File: src/rtl/z80_mini_com_pkg.sv
// Shared definitions for the z80_mini_com reset logic: sequencer states,
// reset cause codes and a counter-width helper.
package z80_mini_com_pkg;

  typedef enum logic [1:0] {
    HOLD    = 2'd0,
    STAGGER = 2'd1,
    RUN     = 2'd2
  } rst_state_t;

  localparam logic [1:0] CAUSE_POR = 2'b00;
  localparam logic [1:0] CAUSE_BTN = 2'b01;
  localparam logic [1:0] CAUSE_WDT = 2'b10;

  // Bits needed for a counter that runs from 0 to n-1 (at least one bit).
  function automatic int unsigned cnt_bits(input int unsigned n);
    return (n > 1) ? $clog2(n) : 1;
  endfunction

endpackage

File: src/rtl/z80_btn_debounce.sv
// Reset pushbutton conditioning: 2-flop synchroniser followed by a symmetric
// debounce counter; btn_pressed changes only after DEB_CYCLES agreeing samples.
module z80_btn_debounce
  import z80_mini_com_pkg::*;
#(
  parameter int DEB_CYCLES = 16
) (
  input  logic clk,
  input  logic rst_n,
  input  logic btn_n,
  output logic btn_pressed
);

  localparam int DW = cnt_bits(DEB_CYCLES);
  localparam logic [DW-1:0] DEB_LAST = DW'(DEB_CYCLES - 1);

  logic [1:0]    sync_reg;
  logic [DW-1:0] cnt_reg;
  logic [DW-1:0] cnt_next;
  logic          pressed_reg;
  logic          pressed_next;
  logic          sample_low;

  assign sample_low = ~sync_reg[1];

  always_ff @(posedge clk or negedge rst_n) begin
    if (!rst_n) begin
      sync_reg    <= 2'b00;
      cnt_reg     <= '0;
      pressed_reg <= 1'b0;
    end else begin
      sync_reg    <= {sync_reg[0], btn_n};
      cnt_reg     <= cnt_next;
      pressed_reg <= pressed_next;
    end
  end

  // The counter tracks the run of samples that disagree with the current
  // debounced state; any agreeing sample restarts the run.
  always_comb begin
    pressed_next = pressed_reg;
    cnt_next     = '0;
    if (sample_low != pressed_reg) begin
      if (cnt_reg == DEB_LAST) begin
        pressed_next = sample_low;
      end else begin
        cnt_next = cnt_reg + DW'(1);
      end
    end
  end

  assign btn_pressed = pressed_reg;

endmodule

File: src/rtl/z80_reset_seq.sv
// Reset sequencer: holds all domains low, then releases them in staggered order
// and records the reset cause. Optional watchdog reset under `RST_WDT_EN.
module z80_reset_seq
  import z80_mini_com_pkg::*;
#(
  parameter int CH_NUM         = 3,
  parameter int HOLD_CYCLES    = 1000,
  parameter int STAGGER_CYCLES = 64,
  parameter int DEB_CYCLES     = 16,
  parameter int CNT_W          = 16,
  parameter int WDT_CYCLES     = 40000
) (
  input  logic              CLK50M,
  input  logic              n_RST,
  input  logic              btn_n_rst,
`ifdef RST_WDT_EN
  input  logic              wdt_kick,
`endif
  output logic [CH_NUM-1:0] n_rst_out,
  output logic              rst_busy,
  output logic [1:0]        rst_cause
);

  localparam longint CNT_MAX = (longint'(1) << CNT_W) - 1;
  localparam logic [CNT_W-1:0] HOLD_LAST = CNT_W'(HOLD_CYCLES - 1);
  localparam logic [CNT_W-1:0] STG_LAST  = CNT_W'((CH_NUM - 1) * STAGGER_CYCLES);

  if (HOLD_CYCLES < 1 ||
      longint'(HOLD_CYCLES + (CH_NUM - 1) * STAGGER_CYCLES) > CNT_MAX ||
      longint'(WDT_CYCLES) > CNT_MAX) begin : g_bad_cfg
    $error("z80_reset_seq: HOLD_CYCLES must be >= 1 and all delays must fit in CNT_W bits");
  end

  logic [1:0]        sync_n_reg;
  logic              sync_n;
  logic              btn_pressed;
  logic              wdt_expire;
  rst_state_t        state_reg;
  rst_state_t        state_next;
  logic [CNT_W-1:0]  cnt_reg;
  logic [CNT_W-1:0]  cnt_next;
  logic [CH_NUM-1:0] out_reg;
  logic [CH_NUM-1:0] out_next;
  logic [CH_NUM-1:0] rel_hit;
  logic [1:0]        cause_reg;
  logic [1:0]        cause_next;

  always_ff @(posedge CLK50M or negedge n_RST) begin
    if (!n_RST) begin
      sync_n_reg <= 2'b00;
    end else begin
      sync_n_reg <= {sync_n_reg[0], 1'b1};
    end
  end

  assign sync_n = sync_n_reg[1];

  z80_btn_debounce #(
    .DEB_CYCLES (DEB_CYCLES)
  ) u_btn_debounce (
    .clk         (CLK50M),
    .rst_n       (n_RST),
    .btn_n       (btn_n_rst),
    .btn_pressed (btn_pressed)
  );

  // Channel gi is released on the STAGGER edge whose count equals its offset.
  genvar gi;
  for (gi = 0; gi < CH_NUM; gi++) begin : g_rel
    localparam logic [CNT_W-1:0] OFS = CNT_W'(gi * STAGGER_CYCLES);
    assign rel_hit[gi] = (cnt_reg == OFS);
  end

`ifdef RST_WDT_EN
  localparam logic [CNT_W-1:0] WDT_LAST = CNT_W'(WDT_CYCLES - 1);

  logic [CNT_W-1:0] wdt_cnt_reg;
  logic [CNT_W-1:0] wdt_cnt_next;

  always_ff @(posedge CLK50M or negedge n_RST) begin
    if (!n_RST) begin
      wdt_cnt_reg <= '0;
    end else begin
      wdt_cnt_reg <= wdt_cnt_next;
    end
  end

  // Held at zero outside RUN, so it starts fresh every time RUN is entered.
  always_comb begin
    wdt_cnt_next = '0;
    if (state_reg == RUN && !wdt_kick) begin
      wdt_cnt_next = wdt_cnt_reg + CNT_W'(1);
    end
  end

  assign wdt_expire = (state_reg == RUN) && (wdt_cnt_reg == WDT_LAST) && !wdt_kick;
`else
  assign wdt_expire = 1'b0;
`endif

  always_ff @(posedge CLK50M or negedge n_RST) begin
    if (!n_RST) begin
      state_reg <= HOLD;
      cnt_reg   <= '0;
      out_reg   <= '0;
      cause_reg <= CAUSE_POR;
    end else begin
      state_reg <= state_next;
      cnt_reg   <= cnt_next;
      out_reg   <= out_next;
      cause_reg <= cause_next;
    end
  end

  always_comb begin
    state_next = state_reg;
    cnt_next   = cnt_reg;
    out_next   = out_reg;
    cause_next = cause_reg;

    // The button wins over a watchdog expiry on the same edge.
    if (btn_pressed) begin
      cause_next = CAUSE_BTN;
    end else if (wdt_expire) begin
      cause_next = CAUSE_WDT;
    end

    case (state_reg)
      HOLD: begin
        out_next = '0;
        if (!sync_n || btn_pressed) begin
          cnt_next = '0;
        end else if (cnt_reg == HOLD_LAST) begin
          state_next = STAGGER;
          cnt_next   = '0;
        end else begin
          cnt_next = cnt_reg + CNT_W'(1);
        end
      end
      STAGGER: begin
        if (btn_pressed) begin
          state_next = HOLD;
          cnt_next   = '0;
          out_next   = '0;
        end else begin
          out_next = out_reg | rel_hit;
          if (cnt_reg == STG_LAST) begin
            state_next = RUN;
            cnt_next   = '0;
          end else begin
            cnt_next = cnt_reg + CNT_W'(1);
          end
        end
      end
      RUN: begin
        if (btn_pressed || wdt_expire) begin
          state_next = HOLD;
          cnt_next   = '0;
          out_next   = '0;
        end
      end
      default: begin
        state_next = HOLD;
        cnt_next   = '0;
        out_next   = '0;
      end
    endcase
  end

  assign n_rst_out = out_reg;
  assign rst_busy  = ~&out_reg;
  assign rst_cause = cause_reg;

endmodule

File: config.mk
export PLATFORM = asap7
export DESIGN_NAME = z80_reset_seq
export DESIGN_NICKNAME = d
export VERILOG_FILES = /design/src/rtl/z80_mini_com_pkg.sv /design/src/rtl/z80_btn_debounce.sv /design/src/rtl/z80_reset_seq.sv
export SDC_FILE = /design/constraint.sdc
export NUM_CORES = 1
export LEC_CHECK = 0
export ABC_CLOCK_PERIOD_IN_PS = 380
export BUFFER_PORTS_ARGS = -buffer_cell BUFx2_ASAP7_75t_R
export CAP_MARGIN = 20
export CORE_UTILIZATION = 60
export CORNER = TC
export DETAILED_ROUTE_END_ITERATION = 10
export GPL_ROUTABILITY_DRIVEN = 0
export PLACE_DENSITY = 0.8
export SLEW_MARGIN = 30
export SYNTH_ARGS = -nofsm -noshare
export SYNTH_HDL_FRONTEND = slang
export SYNTH_SLANG_ARGS = --single-unit
File: constraint.sdc
# times in ps, capacitances in fF
create_clock -name CLK50M -period 380 [get_ports CLK50M]
set_input_delay 114 -clock CLK50M [delete_from_list [all_inputs] [get_ports CLK50M]]
set_output_delay 114 -clock CLK50M [all_outputs]
set_load 1 [all_outputs]
==> After elaboration in Yosys (flattened, before gate mapping) <==
Index checks and enable logic that the tools add are counted.
{ "op_classes": {"add_sub_neg": 2, "n_eq_ne": 11, "n_mux": 18, "bitwise": 2, "n_reduce_logical": 8} }
{ "ops": {"columns": ["cell", "n"], "rows": [
  ["$mux W16", 5],
  ["$pmux W16 S3", 1],
  ["$add A16 B1 Y16 const B", 1],
  ["$eq A16 B10 Y1 const B", 1],
  ["$eq A16 B7 Y1 const B", 1],
  ["$eq A16 B8 Y1 const B", 1],
  ["$logic_not A16 Y1", 1],
  ["$mux W2", 6],
  ["$mux W4", 2],
  ["$mux W3", 2],
  ["$pmux W2 S3", 1],
  ["$pmux W3 S2", 1],
  ["$add A4 B1 Y4 const B", 1],
  ["$eq A4 B4 Y1 const B", 1],
  ["$ne A2 B2 Y1 const B", 2],
  ["$reduce_and A4 Y1", 1],
  ["$ne A3 B2 Y1 const B", 1],
  ["$or A3 B3 Y3", 1],
  ["$reduce_and A3 Y1", 1],
  ["$eq A2 B1 Y1 const B", 1],
  ["$eq A2 B2 Y1 const B", 1],
  ["$logic_not A1 Y1", 2],
  ["$logic_not A2 Y1", 1],
  ["$ne A2 B1 Y1 const B", 1],
  ["other kinds (4)", 4]
]} }
{ "word_totals": {"reg_bits": 32, "input_bits": 3, "output_inout_bits": 6, "wordCells": 49} }

==> Depth between registers and ports, before layout <==
Gate-level depths: netlist of the first run.
{ "depth": {"ltp_word": 4, "depth_mapped": 7, "depth_no_buf": 5} }

==> Modules after synthesis <==
A second synthesis of the first run with hierarchy kept.
{ "unflattened": {"hier_cells": 167, "hier_area_um2": 24.101} }
{ "modules_own_cells": {"columns": ["mod", "n_inst", "cells_each", "area_per_inst_um2", "seq_area_each_um2"], "rows": [
  ["z80_reset_seq", 1, 145, 20.062, 9.098],
  ["z80_btn_debounce", 1, 22, 4.039, 2.654]
]} }

==> Least setup slack after synthesis of the first run <==
OpenSTA, ideal clock, no wires.
{ "synth_path": {"path_kind": "register -> register", "start": "register cnt_reg[0]", "end": "register cnt_reg[13]", "setup_ps": 18.9, "arrival_ps": 287.5, "required_time_ps": 361.1, "slack_ps": 73.6, "path_stages_with_launch": 6, "path_buffers": 0, "period_less_slack_ps": 306.4, "cell_sequence": "DFFASRHQNx1 > OR5x1 > OR4x1 > OR4x1 > XOR2x2 > OA21x2"} }
{ "synth_between": {"elab_chain_len": 4, "word_cells_on_any_way": 8, "classes_between": "add/sub: 1; eq/ne: 2; mux: 5"} }
{ "synth_lines": {"columns": ["item", "line_no", "rtl"], "rows": [
  ["from (decl)", "z80_reset_seq.sv:40", "logic [CNT_W-1:0] cnt_reg;"],
  ["from (signal assigned)", "z80_reset_seq.sv:109", "cnt_reg <= cnt_next;"],
  ["$add A16 B1 Y16 (tied with other cells)", "z80_reset_seq.sv:137, z80_reset_seq.sv:151", null],
  ["$mux W16, on equally long branches", "z80_reset_seq.sv:147, z80_reset_seq.sv:133", null],
  ["$mux W16, on equally long branches", "z80_reset_seq.sv:141, z80_reset_seq.sv:131", null],
  ["$pmux W16 S3 *", "z80_reset_seq.sv:128", "case (state_reg)"]
]} }
Every way passes the cells marked *; elsewhere a longest branch is shown, timed or not.
A chain may end at the register's enable or synchronous reset.

==> Final worst setup path of the first run <==
Same ends and word-level chain as after synthesis.

==> flow_metrics.py, run 1 <==
metrics = {
    "yosys": {
        "synth_top_flop_cell": "DFFASRHQNx1",
        "synth_top_area_share_pct": 51.27,
        "synth_fa_ha_area_share_pct": 0,
        "ys_top_cells_by_area": "DFFASRHQNx1 51%, AO32x1 6.6%, NAND2x1 6.1%",
        "ys_types": 27,
        "ys.warnings.count": 1,
        "synth_compound_area_share_pct": 14.19,
        "ys_ff_latch": 31,
        "synth_area_sq_um": 22.92,
        "yosysTopAreaCell": "DFFASRHQNx1",
        "yosys-top-cells-count": "31 x DFFASRHQNx1, 27 x INVx1, 16 x NAND2x1",
        "synth_most_common_cell": "DFFASRHQNx1",
        "synthArstFlopShare_pct": 100.0,
        "yosys.area_share.simple_pct": 23.28,
        "ys_seq_area_share_pct": 51.27,
        "synth_comb_area_leader": "simple AND/OR/NAND/NOR gates",
        "synth_xor_area_share_pct": 3.499,
        "syn_avg_cell_area_sq_um": 0.1488,
        "syn_inst": 154,
    },
    "detailed_routing": {
        "drc": 0,
        "vias": 1577,
        "drt-wirelength-per-cell_um": 1.576,
        "viasPerCell": 6.626,
        "drt_wl_total_um": 375,
        "dr.pass1.iters": 4,
        "drt_iter0_drc": 40,
        "detail-route-antenna-nets": 0,
    },
    "timing": {
        "fmax_mhz": 3039,
        "hold_viol": 0,
        "slew_headroom_pct": 59.20,
        "setup_viol": 0,
        "clock_skew_ps": 4.773,
        "slew_violations": 0,
        "post-route-period-util_pct": 86.59,
        "rsz0062_at_grt": "false",
        "setup_ws_ps": 50.94,
        "fin_crit_ps": 329.1,
        "setup_tns_ps": 0,
        "worst_pin_slew_ps": 130.5,
    },
    "clock_tree": {
        "insertion_delay_ps": 51,
        "ctsHoldBuffers": 0,
        "cts_resized": 0,
        "clk_pin_slew_ps": 30,
        "cts_sinks": 31,
        "clock_path_buffers": 2,
        "cts_tree": "built",
        "postCtsSetupBuffers": 0,
        "cts_htree_levels": 2,
        "cts_inserted_buffers": 5,
        "root_buffer": "BUFx2",
    },
    "critical_path": {
        "crit_family": "simple AND/OR/NAND/NOR gates",
        "critPathBufInv": 0,
        "crit_type": "flip-flop to flip-flop",
        "timing.rr.start": "cnt_reg[0]",
        "cp-startpoint": "cnt_reg[0]",
        "crit_slowest_cell": "DFFASRHQNx1",
        "path_common_cell": "OR4x1",
        "cpPeakStageDelay_ps": 81,
        "crit_cells": 5,
        "worstRegToRegCells": 5,
        "crit_chain": "OR5x1 > OR4x1 > OR4x1 > XOR2x2 > OA21x2",
        "critPathMaxFanout": 7,
        "cp_data_required_time_ps": 414,
        "cp-end-kind": "flip-flop",
        "startpoint_type": "flip-flop",
        "arrival_ps": 363,
    },
    "global_routing": {
        "grt-ovfl-total": 0,
        "grt_pass1_vias": 1396,
        "grt_pass1_wl_um": 622,
        "grt_max_degree": 32,
        "grt.total_usage_pct": 7.394,
    },
    "die": {
        "die_h_um": 8.180,
        "die_x_um": 8.180,
        "initial_core_util_pct": 63.23,
        "fp.dieArea_sq_um": 66.91,
        "rows": 22,
        "coreArea_sq_um": 36.25,
        "boundaryPins": 9,
    },
    "layout": {
        "n_antenna_cell": 0,
        "fillCellCount": 178,
        "largest_register_ffs": 16,
        "drive_above_1_share_pct": 19.59,
        "fin_nets": 196,
        "layout.cells.non_filler": 238,
        "area_delta_synth_final_pct": 14.95,
        "fin_util_pct": 72.69,
        "design_area_sq_um": 26.35,
    },
    "place": {
        "place_ws_ps": 60.59,
        "placed_cells": 230,
        "dpl_cell_area_sq_um": 25.56,
        "place.port_buffers": 7,
        "dp_hpwl_um": 269,
    },
    "pwr": {
        "leakagePower_nw": 16.96,
        "powerDensity_mw_per_mm2": 5451,
        "peakVddDrop_uv": 1573,
    },
    "hold_path": {
        "hold_start": "sync_n_reg[0]",
        "hp-class": "flip-flop to flip-flop",
        "hold_depth": 1,
    },
    "outcome": {
        "outcome": "finished clean",
    },
    "run": {
        "cap_viol_max_count": 0,
    },
}
==> cell usage in the layout (no fill, tap or decap) <==
cell / netlist / routed
AND2x2: 6 / 6
OA21x2: 3 / 3
AND5x2: 1 / 1
AO32x1: 13 / 13
INVx1: 27 / 27
XOR2x2: 3 / 3
BUFx2: 5 / 13
NAND2x1: 16 / 16
DFFASRHQNx1: 31 / 31
NOR2x1: 2 / 2
XNOR2x2: 2 / 2
AND3x1: 4 / 4
AND5x1: 2 / 2
TIEHIx1: 1 / 32
OAI21x1: 2 / 2
AO21x1: 2 / 2
OR3x1: 7 / 7
BUFx8: 0 / 2
OR2x2: 5 / 5
OR4x1: 6 / 6
OR5x1: 2 / 2
OAI22x1: 1 / 1
NOR3x1: 1 / 1
AO22x1: 4 / 4
TIELOx1: 1 / 1
AND4x1: 3 / 3
OA211x2: 3 / 3
==> metal layers <==
metal	wire (um)	up-vias	global-route usage [%]
M1	-	578	-
M2	129	885	16.18
M3	199	102	15.16
M4	38	12	2.539
M5	8	0	2.404
M6	0	0	0
M7	0	-	0
==> area by class of cell <==
| type | count | area (sq um) | area share [%] |
|---|---|---|---|
| well taps | 44 | 1.283 | 4.870 |
| multi-input cells | 88 | 9.390 | 35.64 |
| clock buffers | 8 | 0.7873 | 2.988 |
| tie cells | 33 | 1.443 | 5.479 |
| repair buffers | 7 | 0.5103 | 1.937 |
| inverters | 27 | 1.181 | 4.483 |
| flip-flops and latches | 31 | 11.75 | 44.60 |
==> worst reg2reg max path, stage delays in order, from the launching register on <==
cell         delay [ps]
DFFASRHQNx1          81
OR5x1                73
OR4x1                58
OR4x1                45
XOR2x2               35
OA21x2               21
==> per-stage QoR <==
stage               hold WS, ps   power [W]
floorplan                 46.63  0.00007778
global placement          47.19  0.00008024
detailed placement        47.91  0.00008074
CTS                       42.50   0.0001440
global route              41.88   0.0001480
finish                    40.69   0.0001436
==> kinds of logic after synthesis <==
group / count (synthesis)
other cells: 2
compound gates: 28
buf+inv: 33
simple gates: 55
flops: 31
xor+xnor: 5
==> final timing paths <==
kind                            slack, ps                   endpoint
worst max-delay path                   51                cnt_reg[13]
min in group asynchronous              80  u_btn_debounce.cnt_reg[2]
worst min register to register         41              sync_n_reg[1]
max in group asynchronous             268                cnt_reg[10]
worst max register to register         51                cnt_reg[13]
worst min-delay path                   41              sync_n_reg[1]
==> report_power, final <==
part            total, W  internal (W)  switching [W]  leakage [nW]
Clock          0.0000645     0.0000334      0.0000311         0.887
Combinational  0.0000149    0.00000617     0.00000870          11.5
Sequential     0.0000642     0.0000610     0.00000321          4.61
No activity file was read; power rests on OpenSTA's default activity.
==> run 2: changes to the inputs <==
- ABC_AREA: not set -> 1
- CORE_UTILIZATION: 60 -> 61
- PLACE_DENSITY: 0.8 -> 0.81
==> run 2 against run 1 <==
Worst setup slack better by 40 ps. Sequential power is 4.0% lower. First-iteration DRC count is 75% lower. Synthesized area is 30% higher. Critical endpoint is now cnt_reg[15]. Via count is 22% higher. Critical path type unchanged. Core utilization is 2.4 points lower. Power is 3.7% lower.
==> flow_metrics.py, run 2 <==
metrics = {
    "critical_path": {
        "crit_type": "flip-flop to flip-flop",
        "cp-end-kind": "flip-flop",
        "cp_data_required_time_ps": 412,
        "worstRegToRegCells": 5,
        "crit_chain": "AND3x2 > INVx1 > AOI21x1 > NOR2x2 > OAI21x1",
        "critPathMaxFanout": 15,
        "crit_family": "flip-flops",
        "r2r_slack_ps": 91,
        "cpPeakStageDelay_ps": 106,
        "timing.rr.start": "state_reg[1]",
        "r2r_end": "cnt_reg[15]",
        "startpoint_type": "flip-flop",
        "crit_slowest_cell": "DFFASRHQNx1",
        "arrival_ps": 322,
        "critPathBufInv": 1,
    },
    "yosys": {
        "synth_comb_area_leader": "simple AND/OR/NAND/NOR gates",
        "synthArstFlopShare_pct": 100.0,
        "ys_seq_area_share_pct": 39.37,
        "ys.warnings.count": 1,
        "synth_top_flop_cell": "DFFASRHQNx1",
        "syn_avg_cell_area_sq_um": 0.1338,
        "synth_compound_area_share_pct": 16.56,
        "yosysTopAreaCell": "DFFASRHQNx1",
        "synth_fa_ha_area_share_pct": 0,
        "ys_types": 30,
        "synth_area_sq_um": 29.85,
        "ys_ff_latch": 31,
        "yosys-top-cells-count": "31 x DFFASRHQNx1, 31 x NAND2x1, 24 x INVx1, 24 x NOR2x1, 24 x OAI21x1",
        "synth_top_area_share_pct": 39.37,
        "syn_inst": 223,
        "ys_top_cells_by_area": "DFFASRHQNx1 39%, OAI21x1 9.4%, NAND2x1 9.1%",
        "yosys.area_share.simple_pct": 35.42,
        "synth_xor_area_share_pct": 0.5374,
    },
    "die": {
        "coreArea_sq_um": 47.02,
        "die_h_um": 8.994,
        "fp.dieArea_sq_um": 80.89,
        "initial_core_util_pct": 63.47,
        "boundaryPins": 9,
        "rows": 25,
        "die_x_um": 8.994,
    },
    "hold_path": {
        "hp-class": "flip-flop to flip-flop",
        "min_to": "u_btn_debounce.sync_reg[1]",
        "hold_start": "u_btn_debounce.sync_reg[0]",
        "hold_depth": 1,
    },
    "detailed_routing": {
        "viasPerCell": 6.151,
        "wl_m2_um": 171,
        "vias": 1919,
        "detail-route-antenna-nets": 0,
        "routed.top_layer": "M5",
        "dr.pass1.iters": 4,
        "m3_length_um": 231,
        "drt_wl_total_um": 449,
        "m4_length_um": 39,
        "drc": 0,
        "drt-wirelength-per-cell_um": 1.439,
        "drt_iter0_drc": 10,
    },
    "global_routing": {
        "grt.total_usage_pct": 7.668,
        "grt_pass1_wl_um": 787,
        "grt-ovfl-total": 0,
        "grt_max_degree": 32,
        "grt_pass1_vias": 1837,
    },
    "pwr": {
        "powerDensity_mw_per_mm2": 4187,
        "peakVddDrop_uv": 1317,
        "leakagePower_nw": 23.97,
    },
    "run": {
        "cap_viol_max_count": 0,
    },
    "layout": {
        "largest_register_ffs": 16,
        "layout_commonest_cell": "TIEHIx1",
        "fin_nets": 264,
        "fillCellCount": 260,
        "area_delta_synth_final_pct": 10.70,
        "n_antenna_cell": 0,
        "final_cell_mix": "32 x TIEHIx1, 31 x NAND2x1, 31 x DFFASRHQNx1",
        "drive_above_1_share_pct": 19.47,
    },
    "outcome": {
        "outcome": "finished clean",
    },
    "timing": {
        "clock_skew_ps": 5.188,
        "slew_violations": 0,
        "post-route-period-util_pct": 76.17,
        "rsz0062_at_grt": "false",
        "slew_headroom_pct": 57.66,
        "setup_viol": 0,
        "worst_pin_slew_ps": 135.5,
        "setup_ws_ps": 90.56,
        "fmax_mhz": 3455,
        "fin_crit_ps": 289.4,
        "setup_tns_ps": 0,
        "hold_viol": 0,
    },
    "clock_tree": {
        "clock_path_buffers": 2,
        "postCtsSetupBuffers": 0,
        "cts_resized": 0,
        "root_buffer": "BUFx2",
        "cts_tree": "built",
        "cts_sinks": 31,
        "ctsHoldBuffers": 0,
        "insertion_delay_ps": 52,
        "clk_pin_slew_ps": 34,
        "cts_inserted_buffers": 5,
        "cts_htree_levels": 2,
    },
    "place": {
        "place.port_buffers": 7,
        "dp_hpwl_um": 349,
        "place_ws_ps": 97.16,
    },
}
==> run 2: cell types whose count changed after synthesis, moves of 5 or more <==
cell / before / now
AO21x1: 2 / 10
AO32x1: 13 / 0
OR2x2: 5 / 0
OAI21x1: 2 / 24
AND3x1: 4 / 9
NAND2x1: 16 / 31
AND2x2: 6 / 14
AOI21x1: 0 / 6
NOR2x1: 2 / 24
==> run 2: power by group <==
group / internal, W / total, W / switching (W)
clock: 0.0000271 / 0.0000630 / 0.0000358
sequential: 0.0000595 / 0.0000616 / 0.00000213
combinational: 0.00000399 / 0.0000138 / 0.00000978
==> run 2: layout make-up <==
class                           count  area [sq um]  area share [%]
Clock buffer                        6        0.5686           1.721
Clock inverter                      2        0.1750          0.5296
Inverter                           28         1.283           3.883
Multi-Input combinational cell    153         15.67           47.44
Sequential cell                    31         11.75           35.57
Tap cell                           50         1.458           4.413
Tie cell                           33         1.443           4.369
Timing Repair Buffer                9        0.6853           2.074
==> run 2: worst max path at each step <==
stage,from,to,cells after the start
floorplan,cnt_reg[0],cnt_reg[0],7
global placement,state_reg[1],cnt_reg[8],5
detailed placement,state_reg[1],cnt_reg[15],5
CTS,state_reg[1],cnt_reg[8],5
global route,state_reg[1],cnt_reg[11],5
finish,state_reg[1],cnt_reg[15],5
==> run 2: cells by family (layout without fill, tap and decap cells) <==
family,Yosys count,in the layout
simple gates,109,109
compound gates,43,43
buf+inv,37,45
flops,31,31
other cells,2,33
xor+xnor,1,1
==> run 2: metrics by stage <==
step / hold WS, ps / instance area [sq um] / util (%) / total power (W) / std cells
2_1_floorplan: 46.63 / 31.20 / - / 0.00007509 / 254
3_3_place_gp: 47.03 / 32.29 / 68.68 / 0.00007720 / 304
3_5_place_dp: 47.00 / 32.29 / 68.68 / 0.00007734 / 304
4_1_cts: 40.68 / 33.04 / 70.26 / 0.0001388 / 312
5_1_grt: 43.42 / 33.04 / 70.26 / 0.0001421 / 312
6_report: 40.31 / 33.04 / 70.26 / 0.0001383 / 312
==> run 2: worst reg2reg max path, delay by kind of cell (launching register included) <==
| family | cells | stage delay (ps) |
|---|---|---|
| AO/OA/AOI/OAI | 2 | 51 |
| flip-flops | 1 | 106 |
| buffers and inverters | 1 | 15 |
| AND/OR/NAND/NOR | 2 | 97 |
==> run 2: per-layer routing <==
layer	global-route usage [%]	vias up
M7	0	-
M6	0	0
M5	1.868	0
M4	2.466	8
M3	15.73	97
M2	17.21	1055
M1	-	759
==> run 3: changes to the inputs <==
- ABC_CLOCK_PERIOD_IN_PS: 380 -> 290
- clock period: 380 -> 290 ps (I/O delays scaled with it)
==> run 3 against run 2 <==
Combinational power is 31% higher. Flip-flop and latch count stayed put. Final cell count is 2.2% higher. Clock power is 34% higher. Power is 33% higher. Hold slack worse by 6.9 ps. Sequential share of layout area is 0.80 points lower. Register-to-register slack worse by 74 ps.
==> flow_metrics.py, run 3 (synthesis gave the netlist of run 2 again) <==
metrics = {
    "timing": {
        "clock_skew_ps": 4.697,
        "fmax_mhz": 3659,
        "slew_violations": 0,
        "setup_tns_ps": 0,
        "hold_viol": 0,
        "fin_crit_ps": 273.3,
        "worst_pin_slew_ps": 136.9,
        "slew_headroom_pct": 57.22,
        "post-route-period-util_pct": 94.23,
        "setup_viol": 0,
        "rsz0062_at_grt": "false",
    },
    "pwr": {
        "peakVddDrop_uv": 2376,
        "leakagePower_nw": 25.85,
        "power_w": 0.0001834,
        "powerDensity_mw_per_mm2": 5426,
    },
    "detailed_routing": {
        "m3_length_um": 236,
        "viasPerCell": 6.163,
        "drt_iter0_drc": 21,
        "vias": 1966,
        "detail-route-antenna-nets": 0,
        "drc": 0,
        "m4_length_um": 44,
        "dr.pass1.iters": 2,
        "drt_wl_total_um": 465,
        "drt-wirelength-per-cell_um": 1.458,
        "wl_m2_um": 176,
    },
    "outcome": {
        "outcome": "finished clean",
    },
    "layout": {
        "layout.cells.non_filler": 319,
        "layout_commonest_cell": "TIEHIx1",
        "fillCellCount": 241,
        "fin_util_pct": 71.88,
        "drive_above_1_share_pct": 21.56,
        "regArea_sq_um": 11.75,
        "fin_nets": 272,
        "n_antenna_cell": 0,
        "area_delta_synth_final_pct": 13.24,
        "multi_input_area_sq_um": 15.67,
        "final_cell_mix": "32 x TIEHIx1, 31 x NAND2x1, 31 x DFFASRHQNx1",
        "largest_register_ffs": 16,
    },
    "hold_path": {
        "hp-class": "primary input to flip-flop",
    },
    "place": {
        "place.port_buffers": 7,
        "dp_hpwl_um": 358.1,
        "placed_cells": 312,
    },
    "clock_tree": {
        "cts_inserted_buffers": 5,
        "postCtsSetupBuffers": 0,
        "root_buffer": "BUFx2",
        "clock_path_buffers": 2,
        "cts_tree": "built",
        "insertion_delay_ps": 50,
        "cts_sinks": 31,
        "cts_resized": 0,
        "ctsHoldBuffers": 0,
        "cts_htree_levels": 2,
        "clk_pin_slew_ps": 29,
    },
    "critical_path": {
        "cp-end-kind": "flip-flop",
        "cp_data_required_time_ps": 320,
        "critPathMaxFanout": 15,
        "crit_type": "flip-flop to flip-flop",
        "startpoint_type": "flip-flop",
        "arrival_ps": 304,
    },
    "die": {
        "die_x_um": 8.994,
        "initial_core_util_pct": 63.47,
        "coreArea_sq_um": 47.02,
        "boundaryPins": 9,
        "fp.dieArea_sq_um": 80.89,
        "die_h_um": 8.994,
        "rows": 25,
    },
    "global_routing": {
        "grt-ovfl-total": 0,
        "grt.total_usage_pct": 7.854,
        "grt_max_degree": 32,
        "grt_pass1_vias": 1830,
        "grt_pass1_wl_um": 796,
    },
    "run": {
        "cap_viol_max_count": 0,
    },
}
-- run 3: final timing paths --
kind,from,end,slack [ps],depth (start not counted)
min reg2reg,u_btn_debounce.sync_reg[0],u_btn_debounce.sync_reg[1],46,1
min in group asynchronous,n_RST,sync_n_reg[0],55,1
min,btn_n_rst,u_btn_debounce.sync_reg[0],33,1
max reg2reg,cnt_reg[0],cnt_reg[15],17,6
max in group asynchronous,n_RST,cnt_reg[5],201,1
max,cnt_reg[0],cnt_reg[15],17,6
-- run 3: cell type report --
type | instances | area share (%)
timing repair buffer | 17 | 4.271
multi-input combinational | 153 | 46.38
sequential | 31 | 34.77
clock buffer | 7 | 2.200
inverter | 28 | 3.796
tie | 33 | 4.271
tap | 50 | 4.314
-- run 3: worst max-delay path: stages, from the launching register on --
cell         delay, ps
DFFASRHQNx1         81
NOR2x2              37
NAND2x2             28
NOR3x1              21
AOI21x1             20
NOR2x2              41
OAI21x1             24
-- run 3: layer usage --
| layer | track usage (%) | part of all wire, % |
|---|---|---|
| M2 | 18.19 | 38 |
| M3 | 15.93 | 51 |
| M6 | 0 | 0 |
| M7 | 0 | 0 |
| M5 | 2.033 | 1.7 |
| M4 | 2.046 | 9.5 |
-- run 3: per-stage QoR --
step | setup slack (ps) | instance area [sq um] | hold WS, ps
final | 16.74 | 33.80 | 33.36
after global routing | 5.788 | 33.80 | 30.87
after CTS | 16.02 | 33.80 | 32.93
after detailed placement | 18.72 | 33.05 | 47.45
after global placement | 20.30 | 33.05 | 46.78
after floorplan | 33.67 | 31.20 | 46.63
-- run 3: report_power, final --
group / switching, W / internal [W]
sequential: 0.00000275 / 0.0000780
combinational: 0.0000128 / 0.00000524
clock: 0.0000411 / 0.0000434
